==> src/rtl/uart_mmio_ctrl_if.sv <==
// rv_if: byte-wide ready/valid link between the MMIO controller and the UART
interface rv_if;
  logic       valid;
  logic       ready;
  logic [7:0] data;
  modport TX (output valid, output data, input ready);
  modport RX (input valid, input data, output ready);
endinterface

==> src/rtl/uart_mmio_ctrl.sv <==
// uart_mmio_ctrl: MMIO register front-end with TX/RX byte FIFOs; define UART_CTRL_LOOPBACK_EN for CTRL[2] loopback
module uart_mmio_ctrl #(
  parameter int TX_DEPTH = 4,
  parameter int RX_DEPTH = 8
) (
  input  logic        clk,
  input  logic        rst,
  input  logic        bus_en,
  input  logic        bus_we,
  input  logic [3:0]  bus_addr,
  input  logic [31:0] bus_wdata,
  output logic [31:0] bus_rdata,
  output logic        bus_rvalid,
  rv_if.TX            send_req,
  rv_if.RX            recv_rsp,
  output logic        irq
);
  localparam int TA = $clog2(TX_DEPTH);
  localparam int RA = $clog2(RX_DEPTH);
  logic [7:0]  tx_mem [TX_DEPTH];
  logic [7:0]  rx_mem [RX_DEPTH];
  logic [TA:0] tx_wp, tx_rp;
  logic [RA:0] rx_wp, rx_rp, rx_cnt;
  logic [2:0]  ctrl;
  logic [1:0]  a;
  logic        rx_ovf, tx_ovf, lpbk, wr, rd;
  logic        tx_empty, tx_full, rx_empty, rx_full;
  logic        tx_pop, tx_push, tx_ovf_set, rx_pop, rx_in, rx_push, rx_ovf_set;
  logic [7:0]  tx_head, rx_head, rx_din;
  logic [31:0] status, rdata_d;
  logic        unused;
`ifdef UART_CTRL_LOOPBACK_EN
  localparam logic [2:0] CTRL_MASK = 3'b111;
  assign lpbk = ctrl[2];
`else
  localparam logic [2:0] CTRL_MASK = 3'b011;
  assign lpbk = 1'b0;
`endif
  assign unused = ^{bus_wdata[31:8], bus_addr[1:0]};
  assign send_req.valid = !tx_empty && !lpbk;
  assign send_req.data = tx_head;
  assign recv_rsp.ready = 1'b1;
  always_comb begin
    a = bus_addr[3:2];
    wr = bus_en && bus_we;
    rd = bus_en && !bus_we;
    tx_empty = tx_wp == tx_rp;
    tx_full = tx_wp == {~tx_rp[TA], tx_rp[TA-1:0]};
    rx_empty = rx_wp == rx_rp;
    rx_full = rx_wp == {~rx_rp[RA], rx_rp[RA-1:0]};
    rx_cnt = rx_wp - rx_rp;
    tx_head = tx_mem[tx_rp[TA-1:0]];
    rx_head = rx_mem[rx_rp[RA-1:0]];
    tx_pop = lpbk ? !tx_empty && !rx_full : !tx_empty && send_req.ready;
    tx_push = wr && a == 2'd2 && (!tx_full || tx_pop);
    tx_ovf_set = wr && a == 2'd2 && tx_full && !tx_pop;
    rx_pop = rd && a == 2'd3 && !rx_empty;
    rx_in = lpbk ? tx_pop : recv_rsp.valid;
    rx_din = lpbk ? tx_head : recv_rsp.data;
    rx_push = rx_in && (!rx_full || rx_pop);
    rx_ovf_set = !lpbk && recv_rsp.valid && rx_full && !rx_pop;
    status = {16'd0, 8'(rx_cnt), 3'd0, tx_ovf, rx_ovf, tx_empty, tx_full, !rx_empty};
    rdata_d = a == 2'd0 ? status :
              a == 2'd1 ? {29'd0, ctrl} :
              a == 2'd3 ? (rx_empty ? 32'h8000_0000 : {24'd0, rx_head}) : 32'd0;
  end
  always_ff @(posedge clk) begin
    if (tx_push) tx_mem[tx_wp[TA-1:0]] <= bus_wdata[7:0];
    if (rx_push) rx_mem[rx_wp[RA-1:0]] <= rx_din;
  end
  always_ff @(posedge clk) begin
    if (!rst) begin
      tx_wp <= '0;
      tx_rp <= '0;
      rx_wp <= '0;
      rx_rp <= '0;
      ctrl <= '0;
      tx_ovf <= 1'b0;
      rx_ovf <= 1'b0;
      bus_rdata <= '0;
      bus_rvalid <= 1'b0;
      irq <= 1'b0;
    end else begin
      tx_wp <= tx_push ? tx_wp + 1'b1 : tx_wp;
      tx_rp <= tx_pop ? tx_rp + 1'b1 : tx_rp;
      rx_wp <= rx_push ? rx_wp + 1'b1 : rx_wp;
      rx_rp <= rx_pop ? rx_rp + 1'b1 : rx_rp;
      ctrl <= wr && a == 2'd1 ? bus_wdata[2:0] & CTRL_MASK : ctrl;
      tx_ovf <= tx_ovf_set || (tx_ovf && !(wr && a == 2'd0 && bus_wdata[4]));
      rx_ovf <= rx_ovf_set || (rx_ovf && !(wr && a == 2'd0 && bus_wdata[3]));
      bus_rdata <= rd ? rdata_d : bus_rdata;
      bus_rvalid <= rd;
      irq <= (ctrl[0] && !rx_empty) || (ctrl[1] && tx_empty);
    end
  end
endmodule

==> src/flat_wrapper.sv <==
// flat-port wrapper written by rule: the top's interface ports become plain ports
module uart_mmio_ctrl_flat 
#(
  parameter int TX_DEPTH = 4,
  parameter int RX_DEPTH = 8
)
  (clk, rst, bus_en, bus_we, bus_addr, bus_wdata, bus_rdata, bus_rvalid, irq, send_req_valid, send_req_data, send_req_ready, recv_rsp_valid, recv_rsp_data, recv_rsp_ready);
  rv_if send_req_i ();
  rv_if recv_rsp_i ();
  input  logic clk;
  input  logic rst;
  input  logic bus_en;
  input  logic bus_we;
  input  logic [3:0] bus_addr;
  input  logic [31:0] bus_wdata;
  output logic [31:0] bus_rdata;
  output logic bus_rvalid;
  output logic irq;
  output wire logic [$bits(send_req_i.valid)-1:0] send_req_valid;
  output wire logic [$bits(send_req_i.data)-1:0] send_req_data;
  input wire logic [$bits(send_req_i.ready)-1:0] send_req_ready;
  input wire logic [$bits(recv_rsp_i.valid)-1:0] recv_rsp_valid;
  input wire logic [$bits(recv_rsp_i.data)-1:0] recv_rsp_data;
  output wire logic [$bits(recv_rsp_i.ready)-1:0] recv_rsp_ready;
  assign send_req_valid = send_req_i.valid;
  assign send_req_data = send_req_i.data;
  assign send_req_i.ready = send_req_ready;
  assign recv_rsp_i.valid = recv_rsp_valid;
  assign recv_rsp_i.data = recv_rsp_data;
  assign recv_rsp_ready = recv_rsp_i.ready;
  uart_mmio_ctrl #(.TX_DEPTH(TX_DEPTH), .RX_DEPTH(RX_DEPTH)) u_core (.clk(clk), .rst(rst), .bus_en(bus_en), .bus_we(bus_we), .bus_addr(bus_addr), .bus_wdata(bus_wdata), .bus_rdata(bus_rdata), .bus_rvalid(bus_rvalid), .send_req(send_req_i), .recv_rsp(recv_rsp_i), .irq(irq));
endmodule
==> config.mk <==
export PLATFORM = asap7
export DESIGN_NAME = uart_mmio_ctrl_flat
export DESIGN_NICKNAME = d
export VERILOG_FILES = /design/src/rtl/uart_mmio_ctrl_if.sv /design/src/rtl/uart_mmio_ctrl.sv /design/src/flat_wrapper.sv
export SDC_FILE = /design/constraint.sdc
export NUM_CORES = 1
export LEC_CHECK = 0
export BUFFER_PORTS_ARGS = -buffer_cell BUFx2_ASAP7_75t_R
export CAP_MARGIN = 20
export CORE_MARGIN = 1.5
export CORE_UTILIZATION = 45
export CORNER = TC
export CTS_CLUSTER_SIZE = 20
export DETAILED_ROUTE_END_ITERATION = 16
export GPL_TIMING_DRIVEN = 0
export HOLD_SLACK_MARGIN = 3.0
export PLACE_DENSITY = 0.66
export SLEW_MARGIN = 10
export SYNTH_ARGS = -nofsm -noshare
export SYNTH_HDL_FRONTEND = slang
export SYNTH_SLANG_ARGS = --single-unit
==> constraint.sdc <==
# times in ps, capacitances in fF
create_clock -name clk -period 300 [get_ports clk]
set_clock_uncertainty 15 [all_clocks]
set_input_delay 45 -clock clk [delete_from_list [all_inputs] [get_ports clk]]
set_output_delay 45 -clock clk [all_outputs]
set_load 3 [all_outputs]
# Word level (Yosys, flattened, before mapping)
# Memory sizes are Yosys's and may differ from the RTL's. A register that Yosys moved wholly into a read port is not among the register bits.
# Cells that the tools add are included.
# op_classes
bitwise	2
n_shift	0
muxes	12
order_cmp	0
div	0
eq_ne	7
add_sub_neg	5
n_reduce_logical	35
mul	0
# ops
op	count
$mux W32	4
$logic_and A1 B1 Y1	20
$logic_not A1 Y1	9
$add A4 B1 Y4 const B	2
$eq A4 B4 Y1	2
$add A3 B1 Y3 const B	2
$eq A3 B3 Y1	2
$mux W3	2
$logic_or A1 B1 Y1	5
$eq A2 B2 Y1 const B	2
$mux W1	4
$mux W2	2
$sub A4 B4 Y4	1
$eq A2 B1 Y1 const B	1
$logic_not A2 Y1	1
$not A1 Y1	2
# word_totals
reg_bits	52
memories	2
word_cells	73
rom_bits	0
latch_bits	0
out_inout_bits	44
ram_bits	96
# mem_list
memory	words	word_bits	rd	rd_ports_with_merged_regs	write_ports	line	source
u_core.rx_mem	8	8	1	1	1	uart_mmio_ctrl.sv:21	logic [7:0] rx_mem [RX_DEPTH];
u_core.tx_mem	4	8	1	1	1	uart_mmio_ctrl.sv:20	logic [7:0] tx_mem [TX_DEPTH];

# Depth between registers and ports, before layout
# Gate-level depths: netlist of the first run.
# logic_depth
ltp_word	8
mapped_depth	9
ltp_nobuf	8

# Worst setup path after synthesis of the first run
# No wires, ideal clock.
# synth_timing
path_type	register to register
startpoint	reg u_core.rx_rp[1]
endpoint	reg u_core.rx_wp[3]
path_slack_ps	10.5
t_arrival_ps	257.4
stages_incl_launch_ff	8
setup_time_ps	17.2
required_time_ps	267.8
period_less_slack_ps	289.5
path_cell_list	DFFHQNx1 > XOR2x2 > NOR3x2 > BUFx6f > AO21x1 > BUFx6f > XOR2x2 > AND2x2
# synth_between
elab_chain_len	5
elab_cells_between_ends	7
classes_between	eq/ne (2); reduce/logical (5)
# synth_rtl
item	line	source
start: declaration	uart_mmio_ctrl.sv:23	logic [RA:0] rx_wp, rx_rp, rx_cnt;
start signal: assignment	uart_mmio_ctrl.sv:87	rx_rp <= rx_pop ? rx_rp + 1'b1 : rx_rp;
$eq A4 B4 Y1	uart_mmio_ctrl.sv:49	rx_empty = rx_wp == rx_rp;
$logic_not A1 Y1	uart_mmio_ctrl.sv:57	rx_pop = rd && a == 2'd3 && !rx_empty;
$logic_and A1 B1 Y1	uart_mmio_ctrl.sv:57	
$logic_or A1 B1 Y1 (*)	uart_mmio_ctrl.sv:60	rx_push = rx_in && (!rx_full || rx_pop);
$logic_and A1 B1 Y1 (*)	uart_mmio_ctrl.sv:60	
end signal: assignment	uart_mmio_ctrl.sv:86	rx_wp <= rx_push ? rx_wp + 1'b1 : rx_wp;
end: declaration	uart_mmio_ctrl.sv:23	
# Mark *: on every way between the ends. The rest lies on a longest branch, timed or not.
# A chain may end at the register's enable or synchronous reset.

==> results of run 1 <==
[placed cells by master, fill, tap and decap left out, types with 4 or more instances in the layout]
cell type and instances:
AND2x2 24, BUFx2 108, NAND2x1 146, BUFx10 20, BUFx6f 23, OR3x1 7, AND3x1 14, AND4x1 6
DFFHQNx1 132, XNOR2x2 6, NOR2x1 34, XOR2x2 8, OA21x2 87, OAI22x1 7, NOR2x2 4, BUFx3 56
AO21x1 55, OR4x1 7, INVx1 55, AO21x2 4, BUFx12f 7, OA211x2 14, AO33x2 14, TIELOx1 19
BUFx24 4
[layer usage]
| metal | track usage (%) | wire, um | part of all wire (%) |
|---|---|---|---|
| M2 | 16.3 | 746 | 39 |
| M3 | 16.0 | 971 | 51 |
| M4 | 2.22 | 137 | 7.2 |
| M5 | 1.71 | 40 | 2.1 |
| M6 | 0 | 0 | 0 |
| M7 | 0 | 0 | 0 |
[through the flow]
stage,cells,setup TNS (ps)
after floorplan,740,0
after global placement,891,-36.4
after detailed placement,891,-90.1
after CTS,978,-326
after global routing,1007,-404
final,1007,-290
[timing repair]
| item | in CTS | in global routing |
|---|---|---|
| setup buffers | 13 | 29 |
| hold endpoints to repair | 110 | 0 |
| endpoints found under the setup margin | 29 | 45 |
| hold buffers | 44 | 0 |
| resized for setup | 30 | 9 |
| cloned | 1 | 3 |
| pin swaps | 5 | 6 |
[kinds of logic (layout without fill, tap and decap cells)]
| group | after synthesis | count (layout) | synth area share, % |
|---|---|---|---|
| simple gates | 254 | 254 | 24.4 |
| compound gates | 191 | 191 | 21.2 |
| flops | 134 | 134 | 41.1 |
| buf+inv | 124 | 285 | 10.3 |
| xor+xnor | 15 | 15 | 2.55 |
| fa+ha+maj | 2 | 2 | 0.430 |
| other cells | 2 | 20 | 0.0921 |
[sequential cells by signal, indices dropped and copies added (netlist names), named ones only]
name and cells:
u_core.rx_mem 64, u_core.tx_wp 3, u_core.rx_rp 4, u_core.rx_ovf 1
u_core.tx_rp 3, u_core.bus_rvalid 1, u_core.rx_wp 4, u_core.bus_rdata 13
u_core.ctrl 2, u_core.tx_ovf 1, u_core.tx_mem 32, u_core.irq 1
[final cells by class]
type | count | area, sq um | area share (%)
inverters | 57 | 2.52 | 2.16
plain buffers | 62 | 7.22 | 6.18
well taps | 106 | 3.09 | 2.65
clock buffers | 26 | 6.05 | 5.18
clock inverters | 5 | 0.423 | 0.362
repair buffers | 135 | 11.1 | 9.48
flip-flops and latches | 134 | 39.1 | 33.5
tie cells | 20 | 0.875 | 0.749
multi-input cells | 462 | 46.4 | 39.7
[worst max-delay path, delay by kind of cell, from the launching register on]
kind / cells / cell delay [ps]
AO/OA/AOI/OAI: 2 / 58
AND/OR/NAND/NOR: 1 / 8
buffers and inverters: 2 / 50
flip-flops: 1 / 75
[how the worst max path moves through the flow]
stage | startpoint | to | slack (ps)
floorplan | u_core.rx_rp[1] | u_core.rx_wp[3] | 10
global placement | u_core.rx_rp[3] | u_core.rx_mem[6][7] | -7
detailed placement | u_core.rx_rp[3] | u_core.rx_mem[6][6] | -8
CTS | flop | send_req_data[3] | -40
global route | flop | send_req_data[3] | -48
finish | flop | send_req_data[3] | -38
[power by group through the flow]
stage / Combinational (mW) / Sequential (mW) / Clock (mW)
after floorplan: 0.246 / 0.724 / 0
after global placement: 0.284 / 0.729 / 0
after detailed placement: 0.287 / 0.730 / 0
after CTS: 0.305 / 0.715 / 0.661
after global routing: 0.324 / 0.720 / 0.679
final: 0.309 / 0.716 / 0.657
==> results.txt, run 1 <==
Sw frac -> 24.3%
Root Driver -> BUFx4
Crit Path Category -> reg -> out
Vias -> 6,536
Post-Layout Inst Area -> 117 sq um
Antenna fix cells -> 0
Worst-margin pin slew -> 85.2 ps
DP Area -> 102 sq um
Congestion Overflow GR -> 0
Final wirelength -> 1.90 mm
YS warnings -> 1
First-pass GRT wire length -> 2.97 mm
Post-synth cell types -> 39
Max-Cap Viols -> 0
Share of layout cells above drive strength 1 -> 44.6%
Reg clk slew, reported paths -> 15 ps
Failing checks -> setup timing
CP startpoint kind -> flop
Initial core utilization -> 45.9%
Die W -> 17.5 um
Port-buffer cells -> 45
Min-delay src -> bus_wdata[7]
Slew Viols, Final -> 0
Synth top area share -> 41.1%
Slowest Stage Delay on Critical Path -> 75 ps
Top-count cell post-synth -> NAND2x1
Leak Pwr -> 123 nW
Internal reg-to-reg setup slack -> 3 ps
Reg2reg path depth -> 9
Detailed Place HPWL -> 1.37 mm
H-tree depth -> 4
Die area -> 307 sq um
Synth area leaders -> DFFHQNx1 (41%), NAND2x1 (14%), OA21x2 (9.3%), AO21x1 (5.1%), NOR2x1 (3.5%)
Final hold vios -> 0
# clock sinks -> 134
Routed Antenna Nets -> 0
Initial DRC count -> 138
Gr usage total -> 7.49%
Fillers -> 1,056
Critical-path top delay cell -> DFFHQNx2
Die height -> 17.5 um
Comb pwr share -> 18.4%
Clock Latency Late Sink -> 85 ps
Class of the worst hold path -> in -> reg
Final critical-path setup slack -> -37.6 ps
Post-synthesis cell count -> 722
Seq pwr share -> 42.6%
Max Clk Rate -> 2960 MHz
DR pass1 iterations -> 4
Most common flop cell mapped by yosys -> DFFHQNx1
Core area -> 207 sq um
Deepest clock path buffer count -> 2
Pre-CTS WS -> -8.41 ps
Worst reg2reg endpoint -> u_core.tx_mem[2][0]
CP endpoint kind -> primary output
CP cell instances -> BUFx6f > NAND2x1 > OA211x2 > AO21x1 > BUFx3
Final core occ -> 56.4%
DR WL/cell -> 1.88 um
Power, Total -> 1.68 mW
Row cnt -> 53
Post-synth ARST share -> 0%
Top post-synthesis cells by count -> NAND2x1 (147), DFFHQNx1 (134), OA21x2 (87)
Area Growth Syn to Fin -> 22.9%
Seq/Total Area, Yosys -> 41.1%
DRC viols -> 0
NetSw -> 0.409 mW
CTS tree -> done
Largest net degree at the start of global routing -> 17
# IOs -> 94
Via density -> 6.49
Cell internal pwr -> 1.27 mW
R2R Path Start -> u_core.tx_rp[2]
Hold path cells -> 4
Worst Hold End -> u_core.tx_mem[1][7]
Rel. slew slack -> 73.4%
Mapped cell area -> 95.0 sq um
Setup violators final -> 8
Max IR drop VDD -> 5.16 mV
Total CTS buffers -> 17
Hold Slack -> 6.95 ps
GPL Wtd Cong -> 0.551
Vias in the first global route -> 6,110
Crit path DAT -> 278 ps
Fin crit period -> 338 ps
Area leader, netlist -> DFFHQNx1
Net count, final -> 941
Seq cells post-synth -> 134
Final worst-path cycle share -> 113%
Crit Path Max Fanout -> 6
Pwr Density -> 14,400 nW/um^2
Status -> complete, but fails checks
Mean Syn Cell Area -> 0.132 sq um
Clk pwr share -> 39.1%
RSZ-0062 raised after global routing -> yes
CP required -> 240 ps
(Power assumes the default switching activity.)
==> run 2, diff against run 1 <==
--- a/config.mk
+++ b/config.mk
@@ -5,6 +5,7 @@
 export SDC_FILE = /design/constraint.sdc
 export NUM_CORES = 1
 export LEC_CHECK = 0
+export ABC_AREA = 1
 export BUFFER_PORTS_ARGS = -buffer_cell BUFx2_ASAP7_75t_R
 export CAP_MARGIN = 20
 export CORE_MARGIN = 1.5
==> results.txt, run 2 <==
DR WL/cell -> 1.92 um (was 1.88 um)
Post-synth ARST share -> 0% (unchanged)
Mean Syn Cell Area -> 0.122 sq um (was 0.132 sq um)
Crit Path Category -> reg -> out (unchanged)
DRC viols -> 0 (unchanged)
Crit Path Max Fanout -> 5 (was 6)
Final core occ -> 56.5% (was 56.4%)
M4 Use GR -> 2.06% (was 2.22%)
Post-synthesis cell count -> 866 (was 722)
Final critical-path setup slack -> -33.3 ps (was -37.6 ps)
# IOs -> 94 (unchanged)
Top post-synthesis cells by count -> OAI21x1 (179), INVx1 (154), DFFHQNx1 (134) (was NAND2x1 (147), DFFHQNx1 (134), OA21x2 (87))
Hold Slack -> 5.81 ps (was 6.95 ps)
M2 usage -> 18.2% (was 16.3%)
Detailed Place HPWL -> 1.59 mm (was 1.37 mm)
Core area -> 231 sq um (was 207 sq um)
Vias -> 7,564 (was 6,536)
CP required -> 240 ps (about the same)
Vias in the first global route -> 6,810 (was 6,110)
Post-synth cell types -> 28 (was 39)
Critical-path top delay cell -> DFFHQNx1 (was DFFHQNx2)
Max IR drop VDD -> 5.58 mV (was 5.16 mV)
Initial core utilization -> 45.6% (was 45.9%)
Mapped cell area -> 105 sq um (was 95.0 sq um)
Status -> complete, but fails checks (unchanged)
Slowest Stage Delay on Critical Path -> 54 ps (was 75 ps)
Die W -> 18.3 um (was 17.5 um)
# clock sinks -> 134 (unchanged)
Area leader, netlist -> DFFHQNx1 (unchanged)
CP cell instances -> BUFx6f > INVx6 > BUFx12f > AO21x1 > AO21x1 > NAND2x1 > BUFx3 (was BUFx6f > NAND2x1 > OA211x2 > AO21x1 > BUFx3)
Root Driver -> BUFx4 (unchanged)
Die area -> 335 sq um (was 307 sq um)
Row cnt -> 56 (was 53)
Via density -> 6.57 (was 6.49)
Crit path top cell by count -> AO21x1
Fin crit period -> 333 ps (was 338 ps)
Deepest clock path buffer count -> 2 (unchanged)
Class of the worst hold path -> in -> reg (unchanged)
Rel. slew slack -> 63.2% (was 73.4%)
CP startpoint kind -> flop (unchanged)
Final worst-path cycle share -> 111% (was 113%)
Worst-margin pin slew -> 118 ps (was 85.2 ps)
Net count, final -> 1,078 (was 941)
Gr usage total -> 7.92% (was 7.49%)
CP endpoint kind -> primary output (unchanged)
Seq cells post-synth -> 134 (unchanged)
Clock Latency Late Sink -> 85 ps (about the same)
Setup violators final -> 64 (was 8)
GPL Wtd Cong -> 0.612 (was 0.551)
Failing checks -> setup timing (unchanged)
Congestion Overflow GR -> 0 (unchanged)
M3 Resource Use GR -> 16.1% (was 16.0%)
Die height -> 18.3 um (was 17.5 um)
Slew Viols, Final -> 0 (unchanged)
GRT Max-Usage Layer -> M2 (unchanged)
H-tree depth -> 4 (unchanged)
Port-buffer cells -> 46 (was 45)
Most common cell after layout, fill and taps aside -> OAI21x1 (was NAND2x1)
Reg clk slew, reported paths -> 18 ps (was 15 ps)
Synth area leaders -> DFFHQNx1 (37%), OAI21x1 (20%), AO21x1 (9.1%), INVx1 (6.4%), NAND2x1 (6.0%) (was DFFHQNx1 (41%), NAND2x1 (14%), OA21x2 (9.3%), AO21x1 (5.1%), NOR2x1 (3.5%))
Largest net degree at the start of global routing -> 17 (unchanged)
YS warnings -> 1 (unchanged)
Synth top area share -> 37.1% (was 41.1%)
Final hold vios -> 0 (unchanged)
Max Clk Rate -> 3000 MHz (was 2960 MHz)
Routed Antenna Nets -> 0 (unchanged)
DR pass1 iterations -> 3 (was 4)
Most frequent cells in the layout -> OAI21x1 (179), INVx1 (147), DFFHQNx1 (133) (was NAND2x1 (146), DFFHQNx1 (132), BUFx2 (108))
Initial DRC count -> 108 (was 138)
Share of layout cells above drive strength 1 -> 26.4% (was 44.6%)
Pwr Density -> 13,300 nW/um^2 (was 14,400 nW/um^2)
Top-count cell post-synth -> OAI21x1 (was NAND2x1)
CTS tree -> done (unchanged)
Seq/Total Area, Yosys -> 37.1% (was 41.1%)
Max reg flops -> 64 (unchanged)
Max-Cap Viols -> 0 (unchanged)
Leak Pwr -> 127 nW (was 123 nW)
Total CTS buffers -> 17 (unchanged)
Crit path DAT -> 273 ps (was 278 ps)
First-pass GRT wire length -> 3.44 mm (was 2.97 mm)
RSZ-0062 raised after global routing -> yes (unchanged)
Final wirelength -> 2.21 mm (was 1.90 mm)
Most common flop cell mapped by yosys -> DFFHQNx1 (unchanged)
Area Growth Syn to Fin -> 23.9% (was 22.9%)
Antenna fix cells -> 0 (unchanged)
[run 2: changes by cell type in the layout (fill, tap and decap cells not counted), moves of 8 or more]
cell / before / now
AO21x1: 55 / 110
AO33x2: 14 / 0
AOI21x1: 3 / 36
BUFx3: 56 / 46
INVx1: 55 / 147
NAND2x1: 146 / 60
NAND2x2: 2 / 14
NAND3x1: 0 / 16
OA211x2: 14 / 2
OA21x2: 87 / 1
OAI21x1: 2 / 179
OR3x1: 7 / 15
[run 2: path summary, 6_finish.rpt]
check                            from                   to  slack (ps)  cells after the start
setup / recovery                 flop     send_req_data[5]         -33                      7
hold / removal       recv_rsp_data[3]  u_core.rx_mem[3][3]           6                      3
setup reg to reg      u_core.rx_wp[2]  u_core.rx_mem[0][1]         -10                     11
hold reg to reg   u_core.rx_mem[3][4]  u_core.rx_mem[3][4]          47                      3
[run 2: worst max-delay path, delay by kind of cell, from the launching register on]
| family | cells | cell delay [ps] |
|---|---|---|
| AOI/OAI and AO/OA | 2 | 46 |
| buffers and inverters | 4 | 72 |
| DFF | 1 | 54 |
| and+or+nand+nor | 1 | 12 |
[run 2: cells by family (layout without fill, tap and decap cells)]
| logic type | count (synthesis) | count (layout) | synth area share (%) |
|---|---|---|---|
| AO/OA/AOI/OAI | 333 | 333 | 33.9 |
| XOR/XNOR | 17 | 17 | 2.61 |
| adder cells (fa/ha/maj) | 2 | 2 | 0.387 |
| buffers and inverters | 212 | 367 | 10.8 |
| flip-flops | 134 | 134 | 37.1 |
| other | 2 | 20 | 0.0830 |
| AND/OR/NAND/NOR | 166 | 166 | 15.2 |
[run 2: what timing repair did]
item / CTS / global route
endpoints found under the setup margin: 113 / 106
pin swaps: 18 / 17
setup buffers: 26 / 20
endpoints found under the hold margin: 58 / 0
hold buffers: 29 / 0
resized for setup: 44 / 36
gates cloned: 0 / 4
[run 2: cell type report]
class                   count  area (sq um)
plain buffers              55          5.80
tie cells                  20         0.875
flip-flops and latches    134          39.1
well taps                 112          3.27
repair buffers            125          11.7
inverters                 155          6.97
multi-input cells         518          55.7
clock buffers              25          6.23
clock inverters             7         0.875
fillers                  1196           101
[run 2: power by group]
group | total (mW) | switching [mW] | leakage, nW | internal [mW]
clock network | 0.694 | 0.238 | 10.4 | 0.457
logic | 0.363 | 0.204 | 87.2 | 0.158
registers | 0.676 | 0.0321 | 29.8 | 0.644
total | 1.73 | 0.474 | 127 | 1.26
[run 2: per-stage QoR]
stage               TNS (ps)  total power, mW  area [sq um]  worst slack, ps  cells
floorplan              -40.9            0.967           107            -1.67    884
global placement       -1957             1.01           113            -32.4   1042
detailed placement     -1938             1.01           113            -31.6   1042
CTS                     -239             1.72           126            -33.4   1129
global route           -1055             1.78           131            -43.7   1151
finish                  -629             1.73           131            -33.3   1151
[run 2: routing by layer]
layer	wire length (um)	vias up	part of all wire, %
M7	0	-	0
M6	0	0	0
M5	67	0	3.0
M4	146	66	6.6
M3	1100	333	50
M2	897	4092	41
M1	-	3073	-
==> run 3, diff against run 2 <==
--- a/config.mk
+++ b/config.mk
@@ -16,6 +16,7 @@
 export GPL_TIMING_DRIVEN = 0
 export HOLD_SLACK_MARGIN = 3.0
 export PLACE_DENSITY = 0.66
+export REMOVE_ABC_BUFFERS = 1
 export SLEW_MARGIN = 10
 export SYNTH_ARGS = -nofsm -noshare
 export SYNTH_HDL_FRONTEND = slang
==> results.txt, run 3 (synthesis results as in run 2) <==
Leak Pwr -> 125 nW (was 127 nW)
Final hold vios -> 0 (unchanged)
Rel. slew slack -> 39.6% (was 63.2%)
Hold path cells -> 3 (unchanged)
RSZ-0062 raised after global routing -> yes (unchanged)
Pre-CTS WS -> -217 ps (was -31.6 ps)
Crit path DAT -> 274 ps (was 273 ps)
Die W -> 18.3 um (unchanged)
NetSw -> 0.476 mW (was 0.474 mW)
Max reg flops -> 64 (unchanged)
# clock sinks -> 134 (unchanged)
# IOs -> 94 (unchanged)
Largest delay share family, worst path -> flip-flops (was buffers and inverters)
Final std cells w/o fill -> 1,126 (was 1,151)
Gr usage total -> 7.94% (was 7.92%)
Die height -> 18.3 um (unchanged)
Final wirelength -> 2.29 mm (was 2.21 mm)
Row cnt -> 56 (unchanged)
Antenna fix cells -> 0 (unchanged)
Die area -> 335 sq um (unchanged)
Clk pwr share -> 37.4% (was 40.1%)
Core area -> 231 sq um (unchanged)
Sw frac -> 28.8% (was 27.3%)
Setup violators final -> 33 (was 64)
Max-Cap Viols -> 0 (unchanged)
CP cell instances -> BUFx6f > AO21x1 > AO21x1 > NAND2x1 > BUFx3 (was BUFx6f > INVx6 > BUFx12f > AO21x1 > AO21x1 > NAND2x1 > BUFx3)
GPL Wtd Cong -> 0.538 (was 0.612)
Crit path top cell by count -> AO21x1 (unchanged)
Deepest clock path buffer count -> 2 (unchanged)
Vias -> 7,621 (was 7,564)
Largest net degree at the start of global routing -> 29 (was 17)
Area Growth Syn to Fin -> 21.6% (was 23.9%)
Status -> complete, but fails checks (unchanged)
Crit Path Max Fanout -> 8 (was 5)
Slew Viols, Final -> 0 (unchanged)
Worst path bufs/invs -> 2 (was 4)
Seq pwr share -> 41.1% (was 39.0%)
Final worst-path cycle share -> 111% (about the same)
CTS tree -> done (unchanged)
Max IR drop VDD -> 6.03 mV (was 5.58 mV)
WP depth -> 5 (was 7)
Share of layout cells above drive strength 1 -> 25.8% (was 26.4%)
Post-Layout Inst Area -> 128 sq um (was 131 sq um)
Initial core utilization -> 45.6% (unchanged)
Pwr Density -> 12,900 nW/um^2 (was 13,300 nW/um^2)
Reg clk slew, reported paths -> 16 ps (was 18 ps)
Class of the worst hold path -> in -> reg (unchanged)
Comb pwr share -> 21.5% (was 20.9%)
Final TNS setup -> -352 ps (was -629 ps)
Failing checks -> setup timing (unchanged)
Clock Latency Late Sink -> 84 ps (was 85 ps)
CP required -> 240 ps (about the same)
CP endpoint kind -> primary output (unchanged)
DR WL/cell -> 2.03 um (was 1.92 um)
Max Clk Rate -> 3000 MHz (about the same)
Port-buffer cells -> 47 (was 46)
DP Area -> 109 sq um (was 113 sq um)
Crit Path Category -> reg -> out (unchanged)
Detailed Place HPWL -> 1.46 mm (was 1.59 mm)
Vias in the first global route -> 6,795 (was 6,810)
Hold Slack -> 4.79 ps (was 5.81 ps)
Via density -> 6.77 (was 6.57)
Net count, final -> 1,053 (was 1,078)
Initial DRC count -> 181 (was 108)
DRC viols -> 0 (unchanged)
Fin crit period -> 334 ps (was 333 ps)
Most common cell after layout, fill and taps aside -> OAI21x1 (unchanged)
Reg2reg path depth -> 11 (unchanged)
H-tree depth -> 4 (unchanged)
Total CTS buffers -> 17 (unchanged)
Critical-path top delay cell -> DFFHQNx2 (was DFFHQNx1)
Root Driver -> BUFx4 (unchanged)
Cell internal pwr -> 1.17 mW (was 1.26 mW)
Final critical-path setup slack -> -33.6 ps (was -33.3 ps)
First-pass GRT wire length -> 3.45 mm (was 3.44 mm)
Worst-margin pin slew -> 193 ps (was 118 ps)
Placed cells -> 992 (was 1,042)
Slowest Stage Delay on Critical Path -> 77 ps (was 54 ps)
Most frequent cells in the layout -> OAI21x1 (179), INVx1 (146), DFFHQNx1 (123) (was OAI21x1 (179), INVx1 (147), DFFHQNx1 (133))
Routed Antenna Nets -> 0 (unchanged)
Congestion Overflow GR -> 0 (unchanged)
DR pass1 iterations -> 4 (was 3)
CP startpoint kind -> flop (unchanged)
==> run 3: changes by cell type in the layout (fill, tap and decap cells not counted), sizes merged <==
cell     previous run  this run
NAND2              74        75
INV               161       165
CKINVDC             1         0
BUF               205       176
==> run 3: power by group through the flow <==
stage / sequential (mW) / combinational (mW) / clock [mW]
2_1_floorplan: 0.694 / 0.259 / 0
3_3_place_gp: 0.698 / 0.304 / 0
3_5_place_dp: 0.699 / 0.308 / 0
4_1_cts: 0.678 / 0.338 / 0.619
5_1_grt: 0.680 / 0.374 / 0.636
6_report: 0.677 / 0.355 / 0.618
==> run 3: layer usage <==
| metal | up-vias | global-route usage, % | wire length, um |
|---|---|---|---|
| M1 | 3024 | - | - |
| M2 | 4210 | 17.6 | 872 |
| M3 | 325 | 17.0 | 1210 |
| M4 | 62 | 2.11 | 151 |
| M5 | 0 | 1.63 | 53 |
| M6 | 0 | 0 | 0 |
| M7 | - | 0 | 0 |
==> run 3: area by class of cell <==
type                            instances  area (sq um)
Tap cell                              112          3.27
Clock inverter                         10         0.919
Clock buffer                           22          5.09
Sequential cell                       134          39.3
Inverter                              155          7.03
Multi-Input combinational cell        519          55.9
Fill cell                            1166           103
Tie cell                               20         0.875
Timing Repair Buffer                  154          15.8
==> run 3: metrics by stage <==
| stage | utilization, % | power (mW) |
|---|---|---|
| final | 55.5 | 1.65 |
| after global routing | 55.5 | 1.69 |
| after CTS | 53.4 | 1.64 |
| after detailed placement | 47.4 | 1.01 |
| after global placement | 46.9 | 1.00 |
| after floorplan | - | 0.953 |
==> run 3: final timing paths <==
kind                       start             endpoint  slack [ps]
min reg2reg  u_core.rx_mem[4][0]  u_core.rx_mem[4][0]          47
max                         flop     send_req_data[5]         -34
max reg2reg      u_core.rx_rp[0]  u_core.rx_mem[6][5]          -5
min             recv_rsp_data[1]  u_core.rx_mem[1][1]           5
==> run 3: worst min-delay path, stage by stage <==
cell and delay [ps]:
BUFx2 15, INVx1 41, OAI21x1 16
==> run 3: repair_timing <==
item | in CTS | in global routing
endpoints found under the hold margin | 47 | 2
setup buffers | 47 | 20
pin swaps | 26 | 26
gates resized for setup | 52 | 36
cloned | 1 | 6
endpoints found under the setup margin | 135 | 115
hold buffers | 27 | 3
